==> src/rtl/fibseq_pkg.sv <==
// fibseq_pkg: shared types and constants for the second-order recurrence
// generator (state encoding, seed selector codes, Lucas seeds).
package fibseq_pkg;

    typedef enum logic {
        IDLE = 1'b0,
        RUN  = 1'b1
    } state_e;

    localparam logic [1:0] SEED_FIB    = 2'b00;
    localparam logic [1:0] SEED_LUCAS  = 2'b01;
    localparam logic [1:0] SEED_CUSTOM = 2'b10;

    // Lucas sequence starts at L(0)=2, L(1)=1
    localparam int LUCAS_T0 = 2;
    localparam int LUCAS_T1 = 1;

endpackage

==> src/rtl/fibseq_step.sv <==
// fibseq_step: one combinational advance of the recurrence window.
// (a, b) -> (b, a+b), carrying sticky overflow flags along with each term.
module fibseq_step #(
    parameter int F_WIDTH = 10
) (
    input  logic [F_WIDTH-1:0] a_i,
    input  logic [F_WIDTH-1:0] b_i,
    input  logic               a_c_i,
    input  logic               b_c_i,
    output logic [F_WIDTH-1:0] a_o,
    output logic [F_WIDTH-1:0] b_o,
    output logic               a_c_o,
    output logic               b_c_o
);

    logic [F_WIDTH:0] sum;

    // New term is the truncated sum; its flag is sticky from either parent
    // so an overflow anywhere earlier in the chain stays visible.
    always_comb begin
        sum   = {1'b0, a_i} + {1'b0, b_i};
        a_o   = b_i;
        a_c_o = b_c_i;
        b_o   = sum[F_WIDTH-1:0];
        b_c_o = a_c_i | b_c_i | sum[F_WIDTH];
    end

endmodule

==> src/rtl/fibseq_gen.sv <==
// fibseq_gen: computes T(n) of T(k+2)=T(k+1)+T(k) with Fibonacci, Lucas or
// custom seeds behind a start/done handshake.
// Optional macro FIBSEQ_STREAM_EN adds a per-term output stream (term,
// term_valid) emitting T(0)..T(n) during the run.
module fibseq_gen
    import fibseq_pkg::*;
#(
    parameter int N_WIDTH = 4,
    parameter int F_WIDTH = 2*N_WIDTH+2
) (
    input  logic               clk,
    input  logic               rst_n,
    input  logic               start,
    input  logic [N_WIDTH-1:0] n,
    input  logic [1:0]         seed_sel,
    input  logic [F_WIDTH-1:0] seed0,
    input  logic [F_WIDTH-1:0] seed1,
    output logic               busy,
    output logic               done,
    output logic [F_WIDTH-1:0] f,
`ifdef FIBSEQ_STREAM_EN
    output logic [F_WIDTH-1:0] term,
    output logic               term_valid,
`endif
    output logic               ovf
);

    state_e             state_q, state_d;
    logic [F_WIDTH-1:0] a_q, a_d, b_q, b_d;
    logic               a_c_q, a_c_d, b_c_q, b_c_d;
    logic [N_WIDTH-1:0] k_q, k_d, n_q, n_d;
    logic               busy_q, busy_d, done_q, done_d, ovf_q, ovf_d;
    logic [F_WIDTH-1:0] f_q, f_d;
`ifdef FIBSEQ_STREAM_EN
    logic [F_WIDTH-1:0] term_q, term_d;
    logic               term_valid_q, term_valid_d;
`endif

    logic [F_WIDTH-1:0] a_nxt, b_nxt;
    logic               a_c_nxt, b_c_nxt;

    fibseq_step #(.F_WIDTH(F_WIDTH)) u_step (
        .a_i   (a_q),
        .b_i   (b_q),
        .a_c_i (a_c_q),
        .b_c_i (b_c_q),
        .a_o   (a_nxt),
        .b_o   (b_nxt),
        .a_c_o (a_c_nxt),
        .b_c_o (b_c_nxt)
    );

    // Next-state logic: accept in IDLE, step or finish in RUN. The result is
    // taken from a (T(n)), so the carry produced by T(n+1) only lands in b_c
    // and never reaches ovf.
    always_comb begin
        state_d = state_q;
        a_d     = a_q;
        b_d     = b_q;
        a_c_d   = a_c_q;
        b_c_d   = b_c_q;
        k_d     = k_q;
        n_d     = n_q;
        busy_d  = busy_q;
        done_d  = 1'b0;
        f_d     = f_q;
        ovf_d   = ovf_q;
`ifdef FIBSEQ_STREAM_EN
        term_d       = term_q;
        term_valid_d = 1'b0;
`endif
        case (state_q)
            IDLE: begin
                if (start) begin
                    state_d = RUN;
                    n_d     = n;
                    k_d     = '0;
                    a_c_d   = 1'b0;
                    b_c_d   = 1'b0;
                    busy_d  = 1'b1;
                    case (seed_sel)
                        SEED_LUCAS: begin
                            a_d = F_WIDTH'(LUCAS_T0);
                            b_d = F_WIDTH'(LUCAS_T1);
                        end
                        SEED_CUSTOM: begin
                            a_d = seed0;
                            b_d = seed1;
                        end
                        default: begin
                            a_d = '0;
                            b_d = F_WIDTH'(1);
                        end
                    endcase
                end
            end
            RUN: begin
`ifdef FIBSEQ_STREAM_EN
                term_d       = a_q;
                term_valid_d = 1'b1;
`endif
                if (k_q == n_q) begin
                    f_d     = a_q;
                    ovf_d   = a_c_q;
                    done_d  = 1'b1;
                    busy_d  = 1'b0;
                    state_d = IDLE;
                end else begin
                    a_d   = a_nxt;
                    b_d   = b_nxt;
                    a_c_d = a_c_nxt;
                    b_c_d = b_c_nxt;
                    k_d   = k_q + N_WIDTH'(1);
                end
            end
            default: state_d = IDLE;
        endcase
    end

    // State and output registers; reset also aborts an in-flight run.
    always_ff @(posedge clk) begin
        if (!rst_n) begin
            state_q <= IDLE;
            a_q     <= '0;
            b_q     <= '0;
            a_c_q   <= 1'b0;
            b_c_q   <= 1'b0;
            k_q     <= '0;
            n_q     <= '0;
            busy_q  <= 1'b0;
            done_q  <= 1'b0;
            f_q     <= '0;
            ovf_q   <= 1'b0;
`ifdef FIBSEQ_STREAM_EN
            term_q       <= '0;
            term_valid_q <= 1'b0;
`endif
        end else begin
            state_q <= state_d;
            a_q     <= a_d;
            b_q     <= b_d;
            a_c_q   <= a_c_d;
            b_c_q   <= b_c_d;
            k_q     <= k_d;
            n_q     <= n_d;
            busy_q  <= busy_d;
            done_q  <= done_d;
            f_q     <= f_d;
            ovf_q   <= ovf_d;
`ifdef FIBSEQ_STREAM_EN
            term_q       <= term_d;
            term_valid_q <= term_valid_d;
`endif
        end
    end

    assign busy = busy_q;
    assign done = done_q;
    assign f    = f_q;
    assign ovf  = ovf_q;
`ifdef FIBSEQ_STREAM_EN
    assign term       = term_q;
    assign term_valid = term_valid_q;
`endif

endmodule

==> config.mk <==
export PLATFORM = asap7
export DESIGN_NAME = fibseq_gen
export DESIGN_NICKNAME = d
export VERILOG_FILES = /design/src/rtl/fibseq_pkg.sv /design/src/rtl/fibseq_step.sv /design/src/rtl/fibseq_gen.sv
export SDC_FILE = /design/constraint.sdc
export NUM_CORES = 1
export LEC_CHECK = 0
export BUFFER_PORTS_ARGS = -buffer_cell BUFx2_ASAP7_75t_R
export CORE_AREA = 2 2 8.8 12.3
export CORNER = BC
export DETAILED_ROUTE_END_ITERATION = 10
export DIE_AREA = 0 0 10.8 14.3
export PLACE_DENSITY = 0.88
export SLEW_MARGIN = 20
export SYNTH_ARGS = -nofsm -noshare
export SYNTH_HDL_FRONTEND = slang
export SYNTH_SLANG_ARGS = --single-unit
==> constraint.sdc <==
# times in ps, capacitances in fF
create_clock -name clk -period 250 [get_ports clk]
set_input_delay 50 -clock clk [delete_from_list [all_inputs] [get_ports clk]]
set_output_delay 50 -clock clk [all_outputs]
set_load 0.5 [all_outputs]
# Word-level counts from Yosys, hierarchy flattened
# Index checks and enable logic that the tools add are counted.
# word_totals
reg_bits,44
input_bits,29
output_inout_bits,13
word_cells,50
# op_classes
n_addsub,2
n_mux,23
bitwise_logic,3
n_reduce_logical,5
n_eq_ne,6
# op_table
op,count
$pmux W10 S2,3
$mux W10,5
$add A10 B10 Y11,1
$reduce_and A2 Y1,5
$mux W1,8
$mux W4,2
$pmux W1 S2,4
$pmux W4 S2,1
$add A4 B1 Y4 const B,1
$eq A4 B4 Y1,1
$ne A2 B2 Y1 const B,2
$eq A2 B1 Y1 const B,1
$eq A2 B2 Y1 const B,1
$ne A2 B1 Y1 const B,1
$or A1 B1 Y1,2
$not A1 Y1,1

# Longest topological paths before layout
# Gate-level depths: netlist of the first run.
# depth
depth_word,4
depth_mapped,8
depth_no_buf,8

# By module
# A second synthesis of the first run with hierarchy kept.
# unflattened
hier_cells,312
hier_area_um2,39.891
# modules_own_cells
mod,area_per_inst_um2,seq_area_each_um2,n_inst,cells_each
fibseq_gen,32.324,12.830,1,248
fibseq_step,7.567,0.000,1,64

# Worst setup path before layout of the first run
# OpenSTA, ideal clock, no wires.
# synth_timing
path_kind,reg2reg
from,register b_q[1]
to,register b_q[8]
period_less_slack_ps,222.9
slack_ps,27.1
t_arrival_ps,212.9
path_buffers,0
path_stages_with_launch,9
required_time_ps,239.9
path_cell_list,DFFHQNx1 > INVx1 > FAx1 > MAJx2 > MAJx2 > OA211x2 > XNOR2x1 > AO221x1 > OA211x2
# synth_via
elab_chain_len,3
# synth_lines
item,line,text
start: declaration,fibseq_gen.sv:29,"logic [F_WIDTH-1:0] a_q, a_d, b_q, b_d;"
start signal: assignment,fibseq_gen.sv:125,b_q <= '0;
start signal: assignment,fibseq_gen.sv:141,b_q <= b_d;
$add A10 B10 Y11,fibseq_step.sv:21,"sum = {1'b0, a_i} + {1'b0, b_i};"
$mux W10,fibseq_gen.sv:102,if (k_q == n_q) begin
$pmux W10 S2,fibseq_gen.sv:72,case (state_q)
# No other way between the ends. The select of a mux whose other input is x is not followed.
# A chain may end at the register's enable or synchronous reset.

# Final worst setup path of the first run
# Same ends and word-level chain as after synthesis.

==> results of run 1 <==
## metal layers
layer  vias to the layer above  part of all wire, %
M2                        1559                   32
M5                           0                  4.7
M6                           0                    0
M3                         164                   55
M1                        1105                    -
M4                          33                  8.3
M7                           -                    0
## power groups by stage
stage / combinational [mW] / sequential, mW / clock, mW
after detailed placement: 0.269 / 0.361 / 0
after global placement: 0.267 / 0.360 / 0
after floorplan: 0.249 / 0.346 / 0
after global routing: 0.282 / 0.354 / 0.146
after CTS: 0.270 / 0.351 / 0.138
final: 0.271 / 0.351 / 0.138
## final timing paths
kind              slack (ps)    from      to  depth (start not counted)
setup reg to reg          18  b_q[1]  b_q[8]                          8
hold reg to reg           47    busy    busy                          2
hold / removal            25    n[2]  n_q[2]                          2
setup / recovery          18  b_q[1]  b_q[8]                          8
## placed cells by master, fill, tap and decap left out, types with 4 or more instances in the layout
master / instances
AO221x1: 16
MAJx2: 4
BUFx3: 5
AND2x2: 14
OA211x2: 38
AND4x1: 5
NAND2x1: 18
AND3x1: 8
XOR2x2: 8
OR2x2: 6
OR5x1: 4
AO21x1: 14
INVx1: 43
OR3x1: 6
DFFHQNx1: 44
BUFx2: 46
XNOR2x2: 12
OA21x2: 11
NOR2x1: 6
## registers in the layout, summed over array words and instances (netlist names), 4 cells and up
name  cells
b_q      10
a_q      10
k_q       4
n_q       4
f        10
## area by class of cell
| class | instances | area (µm²) |
|---|---|---|
| Clock inverter | 3 | 0.277 |
| Clock buffer | 5 | 0.365 |
| Inverter | 43 | 1.88 |
| Sequential cell | 44 | 12.8 |
| Multi-Input combinational cell | 189 | 21.9 |
| Fill cell | 330 | 24.1 |
| Timing Repair Buffer | 46 | 3.43 |
| Tap cell | 74 | 2.16 |
## worst max-delay path, stage by stage (launching register included)
cell and delay, ps:
DFFHQNx1 50, INVx1 18, FAx1 24, MAJx2 25
MAJx2 22, OA211x2 28, XNOR2x1 17, AO221x1 19
OA211x2 25
## logic make-up after synthesis
kind of cell               count (synthesis)  share of synthesized area, %
and+or+nand+nor                           72                          17.4
adders and majority gates                  5                          1.90
DFF                                       44                          33.5
xor gates and xnor gates                  23                          9.74
buffers and inverters                     65                          9.40
AOI/OAI and AO/OA                         89                          28.1
==> metrics.md, run 1 <==
| Metric | Value |
|---|---|
| Post-synth top area share | `33.5%` |
| Vias/cell | `7.08` |
| Sequential share of the synthesized area | `33.5%` |
| Mapped Nets | `328` |
| Leakage | `26.0 nW` |
| WL per Instance | `1.91 µm` |
| Worst hold path class | `in -> reg` |
| Hold Buf Count CTS | `0` |
| Commonest register cell after synthesis | `DFFHQNx1` |
| Aggregate global-route resource usage | `6.11%` |
| Most instantiated cells after synthesis | `DFFHQNx1 (44), INVx1 (43), OA211x2 (38), BUFx2 (18), NAND2x1 (18)` |
| Initial Utilization | `57.3%` |
| Post-route core utilization | `64.0%` |
| Tmin final | `232 ps` |
| Design Area, Final | `42.8 µm²` |
| Vias | `2861` |
| Detailed Route Iter0 Violations | `156` |
| Hold WS | `24.6 ps` |
| Clock share of power | `18.1%` |
| VDD IR max | `5100 µV` |
| Ys Warns | `1` |
| H-tree level count | `2` |
| CTS Sinks | `44` |
| Core Area | `66.9 µm²` |
| Hold Violations, Final | `0` |
| PD cells | `17700 nW/µm²` |
| Resize count post-CTS | `0` |
| Crit-path max FO | `4` |
| Postcts setup bufs | `0` |
| Final ANT Viol Nets | `0` |
| Int Pwr | `0.500 mW` |
| Register bit total from synthesis | `44` |
| Detail Placement HPWL | `585 µm` |
| Top cells by area, synth | `DFFHQNx1 (33%), OA211x2 (12%), AO221x1 (6.1%)` |
| M2 GRT Util | `11.2%` |
| M4 routed WL | `64 µm` |
| Cell taking the most area after synthesis | `DFFHQNx1` |
| Switching power total | `0.259 mW` |
| Final worst-path setup slack | `17.6 ps` |
| Slew margin rel. | `69.4%` |
| Post-synth cell types | `34` |
| Cell Area, Placed | `42.2 µm²` |
| Clk buf depth | `2` |
| Root Buffer Master | `BUFx2` |
| Worst EP required | `292 ps` |
| Layout area overhead | `11.8%` |
| Fmax | `4300 MHz` |
| Final Non-Filler Cells | `404` |
| RSZ-0062 raised after global routing | `no` |
| Number of CTS-inserted buffers | `5` |
| GR Util M4 | `2.36%` |
| Final period utilization | `93.0%` |
| M3 Track Usage GR | `13.6%` |
| Max-cap violations | `0` |
| Pin count of the biggest net entering global routing | `27` |
| Inst Count DP | `396` |
| Tot Pwr | `0.759 mW` |
| Worst slew pin tran | `98.1 ps` |
| First-pass GRT wire length | `1240 µm` |
| Remaining DRCs | `0` |
| CTS tree | `built` |
| Share of cells above drive strength 1 | `46.1%` |
| Fin Setup TNS | `0 ps` |
| CP Class | `reg -> reg` |
| Clock latency on the worst-skew pair | `44 ps` |
| Drt total wl | `770 µm` |
| Remaining Overflow, GRT | `0` |
| Clock transition at path regs | `36 ps` |
| Worst setup SP type | `flip-flop` |
| Chip Width | `10.8 µm` |
| Dpl ws | `18.8 ps` |
| Die Y | `14.3 µm` |
| Fin. max-slew vios | `0` |
| Worst clock skew | `5.48 ps` |
| Total die area | `154 µm²` |
| CP arrival | `274 ps` |
| N_diodes | `0` |
| Crit end category | `flip-flop` |
| NumNets Final | `359` |
| # IOs | `42` |
| M3 WL | `420 µm` |
| Routed M2 length | `249 µm` |
| Synthesized area per cell | `0.129 µm²` |
| Sw Ratio | `34.1%` |
| Most frequent cell after synthesis | `DFFHQNx1` |
| Logic pwr share | `35.6%` |
| Sequential power share | `46.2%` |
| Final setup vio count | `0` |
| Number of global-route vias before repair | `2691` |
| Detailed Routing Iterations Pass 1 | `4` |
| Most used routing layer | `M3` |
| PortBufs | `41` |
| RePlAce Congestion | `0.544` |
| Synth async-reset ratio | `0%` |
| Post-Syn Area | `38.3 µm²` |
| Status | `finished clean` |
| Cell count after synthesis | `298` |
| Num rows | `37` |
Note: power is estimated with default switching activity, not from simulation.
==> inputs of run 2 (changes only) <==
--- a/config.mk
+++ b/config.mk
@@ -10,6 +10,7 @@
 export CORNER = BC
 export DETAILED_ROUTE_END_ITERATION = 10
 export DIE_AREA = 0 0 10.8 14.3
+export GPL_TIMING_DRIVEN = 0
 export PLACE_DENSITY = 0.88
 export SLEW_MARGIN = 20
 export SYNTH_ARGS = -nofsm -noshare
==> run 2 against run 1 <==
Effect of this change: die area unchanged; final cell count increased by 4.2%; setup slack lost 3.8 ps; first-iteration DRC count fell by 45%; largest power group unchanged.
==> metrics.md, run 2 (synthesis gave the netlist of run 1 again) <==
| Metric | Value |
|---|---|
| Aggregate global-route resource usage | `6.56% (+0.46 points)` |
| Total die area | `154 µm² (unchanged)` |
| Routed M2 length | `263 µm (+5.6%)` |
| Worst Hold Path EP | `n_q[0]` |
| RSZ-0062 raised after global routing | `no` |
| Root Buffer Master | `BUFx2` |
| Reg-to-reg startpoint | `a_q[0]` |
| Drt total wl | `838 µm (+8.8%)` |
| Worst hold path class | `in -> reg` |
| Crit end category | `flip-flop` |
| Register-to-Register Path Depth | `8 (unchanged)` |
| PD cells | `18500 nW/µm² (+4.4%)` |
| Clock transition at path regs | `36 ps (about the same)` |
| # IOs | `42 (unchanged)` |
| RePlAce Congestion | `0.553 (+1.5%)` |
| Post-route core utilization | `66.5% (+2.4 points)` |
| Leakage | `27.6 nW (+6.1%)` |
| Remaining Overflow, GRT | `0 (unchanged)` |
| VDD IR max | `4540 µV (-11%)` |
| Pin count of the biggest net entering global routing | `16 (-41%)` |
| Worst slew pin tran | `65.2 ps (-32.8 ps)` |
| WL per Instance | `1.99 µm (+4.4%)` |
| Dpl ws | `16.7 ps (-2.02 ps)` |
| Multi-input gate area in the final layout | `21.9 µm² (unchanged)` |
| Reg2reg setup slack | `14 ps (-4 ps)` |
| Fin Setup TNS | `0 ps (unchanged)` |
| Resize count post-CTS | `0 (unchanged)` |
| Num rows | `37 (unchanged)` |
| First-pass GRT wire length | `1320 µm (+5.8%)` |
| Layout area overhead | `16.0%` |
| Detailed Routing Iterations Pass 1 | `4 (unchanged)` |
| Detail Placement HPWL | `659 µm (+13%)` |
| Share of cells above drive strength 1 | `48.7% (+2.6 points)` |
| Remaining DRCs | `0 (unchanged)` |
| Detailed Route Iter0 Violations | `86 (-45%)` |
| CTS tree | `built` |
| Final setup vio count | `0 (unchanged)` |
| CP Class | `reg -> reg` |
| Worst r2r dst | `b_q[8]` |
| Die Y | `14.3 µm (unchanged)` |
| Hold Violations, Final | `0 (unchanged)` |
| Final ANT Viol Nets | `0 (unchanged)` |
| Final worst-path setup slack | `13.8 ps (-3.77 ps)` |
| Status | `finished clean` |
| Vias/cell | `6.91 (-2.4%)` |
| Postcts setup bufs | `0 (unchanged)` |
| CP arrival | `270 ps (-4 ps)` |
| M4 routed WL | `76 µm (+19%)` |
| Crit-path max FO | `4 (unchanged)` |
| Number of CTS-inserted buffers | `5 (unchanged)` |
| Fillcell total | `380 (+15%)` |
| Vias | `2911 (+1.7%)` |
| Final period utilization | `94.5% (+1.5 points)` |
| Most frequent cells in the layout | `BUFx2 (64), DFFHQNx1 (44), INVx1 (43)` |
| Worst clock skew | `4.71 ps (-0.763 ps)` |
| Clk buf depth | `2 (unchanged)` |
| Number of global-route vias before repair | `2727 (+1.3%)` |
| WHS Path Cells | `2 (unchanged)` |
| Worst EP required | `284 ps (-8 ps)` |
| PortBufs | `41 (unchanged)` |
| Fmax | `4230 MHz (-1.6%)` |
| Worst hold start | `n[0]` |
| FF/Latch Area | `12.8 µm² (unchanged)` |
| Cell Area, Placed | `43.5 µm² (+3.0%)` |
| NumNets Final | `376 (+4.7%)` |
| CTS Sinks | `44 (unchanged)` |
| Initial Utilization | `57.3% (unchanged)` |
| Clock latency on the worst-skew pair | `43 ps (about the same)` |
| Core Area | `66.9 µm² (unchanged)` |
| H-tree level count | `2 (unchanged)` |
| Design Area, Final | `44.5 µm² (+3.8%)` |
| Hold Buf Count CTS | `0 (unchanged)` |
| Most common cell after layout, fill and taps aside | `BUFx2` |
| N_diodes | `0 (unchanged)` |
| Slew margin rel. | `79.6% (+10 points)` |
| Fin. max-slew vios | `0 (unchanged)` |
| M3 WL | `465 µm (+11%)` |
| Tmin final | `236 ps (+3.77 ps)` |
| Max-cap violations | `0 (unchanged)` |
| Tot Pwr | `0.823 mW (+8.4%)` |
| Chip Width | `10.8 µm (unchanged)` |
| Worst setup SP type | `flip-flop` |
## run 2: per-layer routing
metal  GRT usage (%)  part of all wire (%)
M2              12.3                    31
M3              15.0                    55
M4              2.20                   9.1
M5              1.89                   3.8
M6                 0                     0
M7                 0                     0
## run 2: layout make-up
type | count | share of cell area [%]
buffer | 22 | 3.87
tap | 74 | 4.85
timing repair buffer | 41 | 6.72
clock inverter | 2 | 0.426
multi-input combinational | 189 | 49.2
clock buffer | 6 | 1.80
inverter | 43 | 4.23
sequential | 44 | 28.9
## run 2: worst max path at each step
stage           start     end
3_3_place_gp   b_q[1]  b_q[8]
5_1_grt        b_q[1]  b_q[8]
3_5_place_dp   b_q[1]  b_q[8]
4_1_cts        a_q[0]  b_q[8]
6_report       a_q[0]  b_q[8]
2_1_floorplan  b_q[1]  b_q[8]
## run 2: worst max-delay path, stage by stage (launching register included)
cell      delay, ps
DFFHQNx1         53
NOR2x1           17
FAx1             27
MAJx2            23
MAJx2            20
OA211x2          27
XNOR2x1          18
AO221x1          20
OA211x2          20
## run 2: power breakdown
| part | internal [mW] | leakage, nW | total [mW] | switching, mW |
|---|---|---|---|---|
| Clock | 0.0873 | 0.821 | 0.188 | 0.101 |
| Combinational | 0.162 | 19.7 | 0.295 | 0.134 |
| Sequential | 0.310 | 7.13 | 0.340 | 0.0303 |
| Total | 0.559 | 27.6 | 0.823 | 0.264 |
## run 2: through the flow
step / hold WS (ps) / instances
floorplan: 44.4 / 298
global placement: 46.2 / 413
detailed placement: 46.3 / 413
CTS: 25.1 / 421
global route: 23.4 / 421
finish: 25.1 / 421
==> inputs of run 3 (changes only) <==
--- a/config.mk
+++ b/config.mk
@@ -11,7 +11,7 @@
 export DETAILED_ROUTE_END_ITERATION = 10
 export DIE_AREA = 0 0 10.8 14.3
 export GPL_TIMING_DRIVEN = 0
-export PLACE_DENSITY = 0.88
+export PLACE_DENSITY = 0.8
 export SLEW_MARGIN = 20
 export SYNTH_ARGS = -nofsm -noshare
 export SYNTH_HDL_FRONTEND = slang
==> run 3 against run 2 <==
Effect of this change: setup slack better by 3.5 ps; clock skew down 0.50 ps; first-iteration DRC count shrank 1.2%; final cell count unchanged; fmax grew 1.5%; core utilization shrank 0.50 points; critical path depth stayed put; non-clock buffer count unchanged; wire length is 2.7% lower; via count decreased by 0.89%; hold slack gained 0.35 ps.
==> metrics.md, run 3 (synthesis gave the netlist of run 1 again) <==
| Metric | Value |
|---|---|
| CTS tree | `built` |
| Final ANT Viol Nets | `0 (unchanged)` |
| # IOs | `42 (unchanged)` |
| Critical-path cell list | `INVx1 > FAx1 > MAJx2 > MAJx2 > OA211x2 > XNOR2x1 > AO221x1 > OA211x2` |
| Num rows | `37 (unchanged)` |
| N_diodes | `0 (unchanged)` |
| Worst hold start | `n[2]` |
| RSZ-0062 raised after global routing | `no` |
| Root Buffer Master | `BUFx2` |
| Tmin final | `233 ps (-3.47 ps)` |
| RePlAce Congestion | `0.580 (+4.9%)` |
| Postcts setup bufs | `0 (unchanged)` |
| Most common cell after layout, fill and taps aside | `BUFx2` |
| First-pass GRT wire length | `1280 µm (-2.7%)` |
| Fin. max-slew vios | `0 (unchanged)` |
| Aggregate global-route resource usage | `6.42% (-0.14 points)` |
| Dpl ws | `17.6 ps (+0.909 ps)` |
| Worst r2r dst | `b_q[8]` |
| Final setup vio count | `0 (unchanged)` |
| Final period utilization | `93.1% (-1.4 points)` |
| CP max stage delay | `49 ps (-4 ps)` |
| Status | `finished clean` |
| Crit end category | `flip-flop` |
| WHS Path Cells | `2 (unchanged)` |
| Register-to-Register Path Depth | `8 (unchanged)` |
| Worst setup path startpoint | `b_q[1]` |
| Detailed Routing Iterations Pass 1 | `4 (unchanged)` |
| Worst slew pin tran | `68.2 ps (+3.02 ps)` |
| Remaining Overflow, GRT | `0 (unchanged)` |
| Die Y | `14.3 µm (unchanged)` |
| Clock latency on the worst-skew pair | `42 ps (about the same)` |
| Worst clock skew | `4.21 ps (-0.501 ps)` |
| Layout area overhead | `15.1%` |
| Fmax | `4300 MHz (+1.5%)` |
| Tot Pwr | `0.770 mW (-6.5%)` |
| Clock transition at path regs | `32 ps (-3 ps)` |
| VDD IR max | `3870 µV (-15%)` |
| Hold Buf Count CTS | `0 (unchanged)` |
| Worst EP required | `291 ps (+8 ps)` |
| Share of cells above drive strength 1 | `48.7% (unchanged)` |
| Vias | `2885 (-0.89%)` |
| Post-route core utilization | `66.0% (-0.50 points)` |
| CP bufs+invs | `1 (+1)` |
| Family with the most delay on the worst path | `compound AO/OA/AOI/OAI gates` |
| Reg2reg setup slack | `17 ps (+3 ps)` |
| Most frequent cells in the layout | `BUFx2 (64), DFFHQNx1 (44), INVx1 (43)` |
| Max stage delay cell, worst path | `DFFHQNx1` |
| Hold Violations, Final | `0 (unchanged)` |
| Worst hold path class | `in -> reg` |
| Reg-to-reg startpoint | `b_q[1]` |
| Remaining DRCs | `0 (unchanged)` |
| Leakage | `27.3 nW (-1.4%)` |
| CP Class | `reg -> reg` |
| Fin Setup TNS | `0 ps (unchanged)` |
| Worst Hold Path EP | `n_q[2]` |
| PortBufs | `41 (unchanged)` |
| Clk buf depth | `2 (unchanged)` |
| Slew margin rel. | `78.7% (-0.94 points)` |
| Final worst-path setup slack | `17.3 ps (+3.47 ps)` |
| Vias/cell | `6.85 (-0.89%)` |
| Total die area | `154 µm² (unchanged)` |
| Max-cap violations | `0 (unchanged)` |
| Number of global-route vias before repair | `2659 (-2.5%)` |
| Drt total wl | `815 µm (-2.7%)` |
| Worst setup SP type | `flip-flop` |
| Resize count post-CTS | `0 (unchanged)` |
| Number of CTS-inserted buffers | `5 (unchanged)` |
| WL per Instance | `1.94 µm (-2.7%)` |
| PD cells | `17400 nW/µm² (-5.8%)` |
| Chip Width | `10.8 µm (unchanged)` |
| Detail Placement HPWL | `626 µm (-5.0%)` |
| H-tree level count | `2 (unchanged)` |
| Detailed Route Iter0 Violations | `85 (-1.2%)` |
| CP arrival | `274 ps (+4 ps)` |
| CTS Sinks | `44 (unchanged)` |
| Initial Utilization | `57.3% (unchanged)` |
| NumNets Final | `376 (unchanged)` |
| Pin count of the biggest net entering global routing | `15 (-1)` |
| Crit-path max FO | `4 (unchanged)` |
| Core Area | `66.9 µm² (unchanged)` |
[run 3: how the worst max path moves through the flow]
stage	to	slack, ps	depth (start not counted)
after floorplan	b_q[8]	27	8
after global placement	b_q[8]	17	8
after detailed placement	b_q[8]	18	8
after CTS	b_q[8]	19	8
after global routing	b_q[8]	10	8
final	b_q[8]	17	8
[run 3: worst register-to-register path, stage delays in order, from the launching register on]
cell and delay [ps]:
DFFHQNx1 49, INVx1 18, FAx1 24, MAJx2 25, MAJx2 23, OA211x2 29
XNOR2x1 19, AO221x1 20, OA211x2 25
[run 3: per-stage QoR]
stage,hold WS (ps),std cells,area [µm²]
floorplan,44.4,298,38.3
global placement,45.7,413,43.5
detailed placement,46.1,413,43.5
CTS,25.0,421,44.1
global route,23.1,421,44.1
finish,25.4,421,44.1
[run 3: final cells by class]
type	count	area, µm²
timing repair buffer	41	2.99
inverter	43	1.88
fill	372	22.8
sequential	44	12.8
clock buffer	6	0.481
multi-input combinational	189	21.9
buffer	22	1.72
clock inverter	2	0.175
tap	74	2.16
[run 3: where the power goes]
part	total, mW	switching [mW]	internal (mW)
clock network	0.138	0.0946	0.0429
registers	0.339	0.0293	0.310
logic	0.293	0.132	0.162
[run 3: metal layers]
layer / vias to the layer above / wire length [µm] / global-route usage [%]
M7: - / 0 / 0
M6: 0 / 0 / 0
M5: 0 / 38 / 2.22
M4: 35 / 104 / 3.17
M3: 204 / 401 / 12.6
M2: 1508 / 271 / 13.3
M1: 1138 / - / -
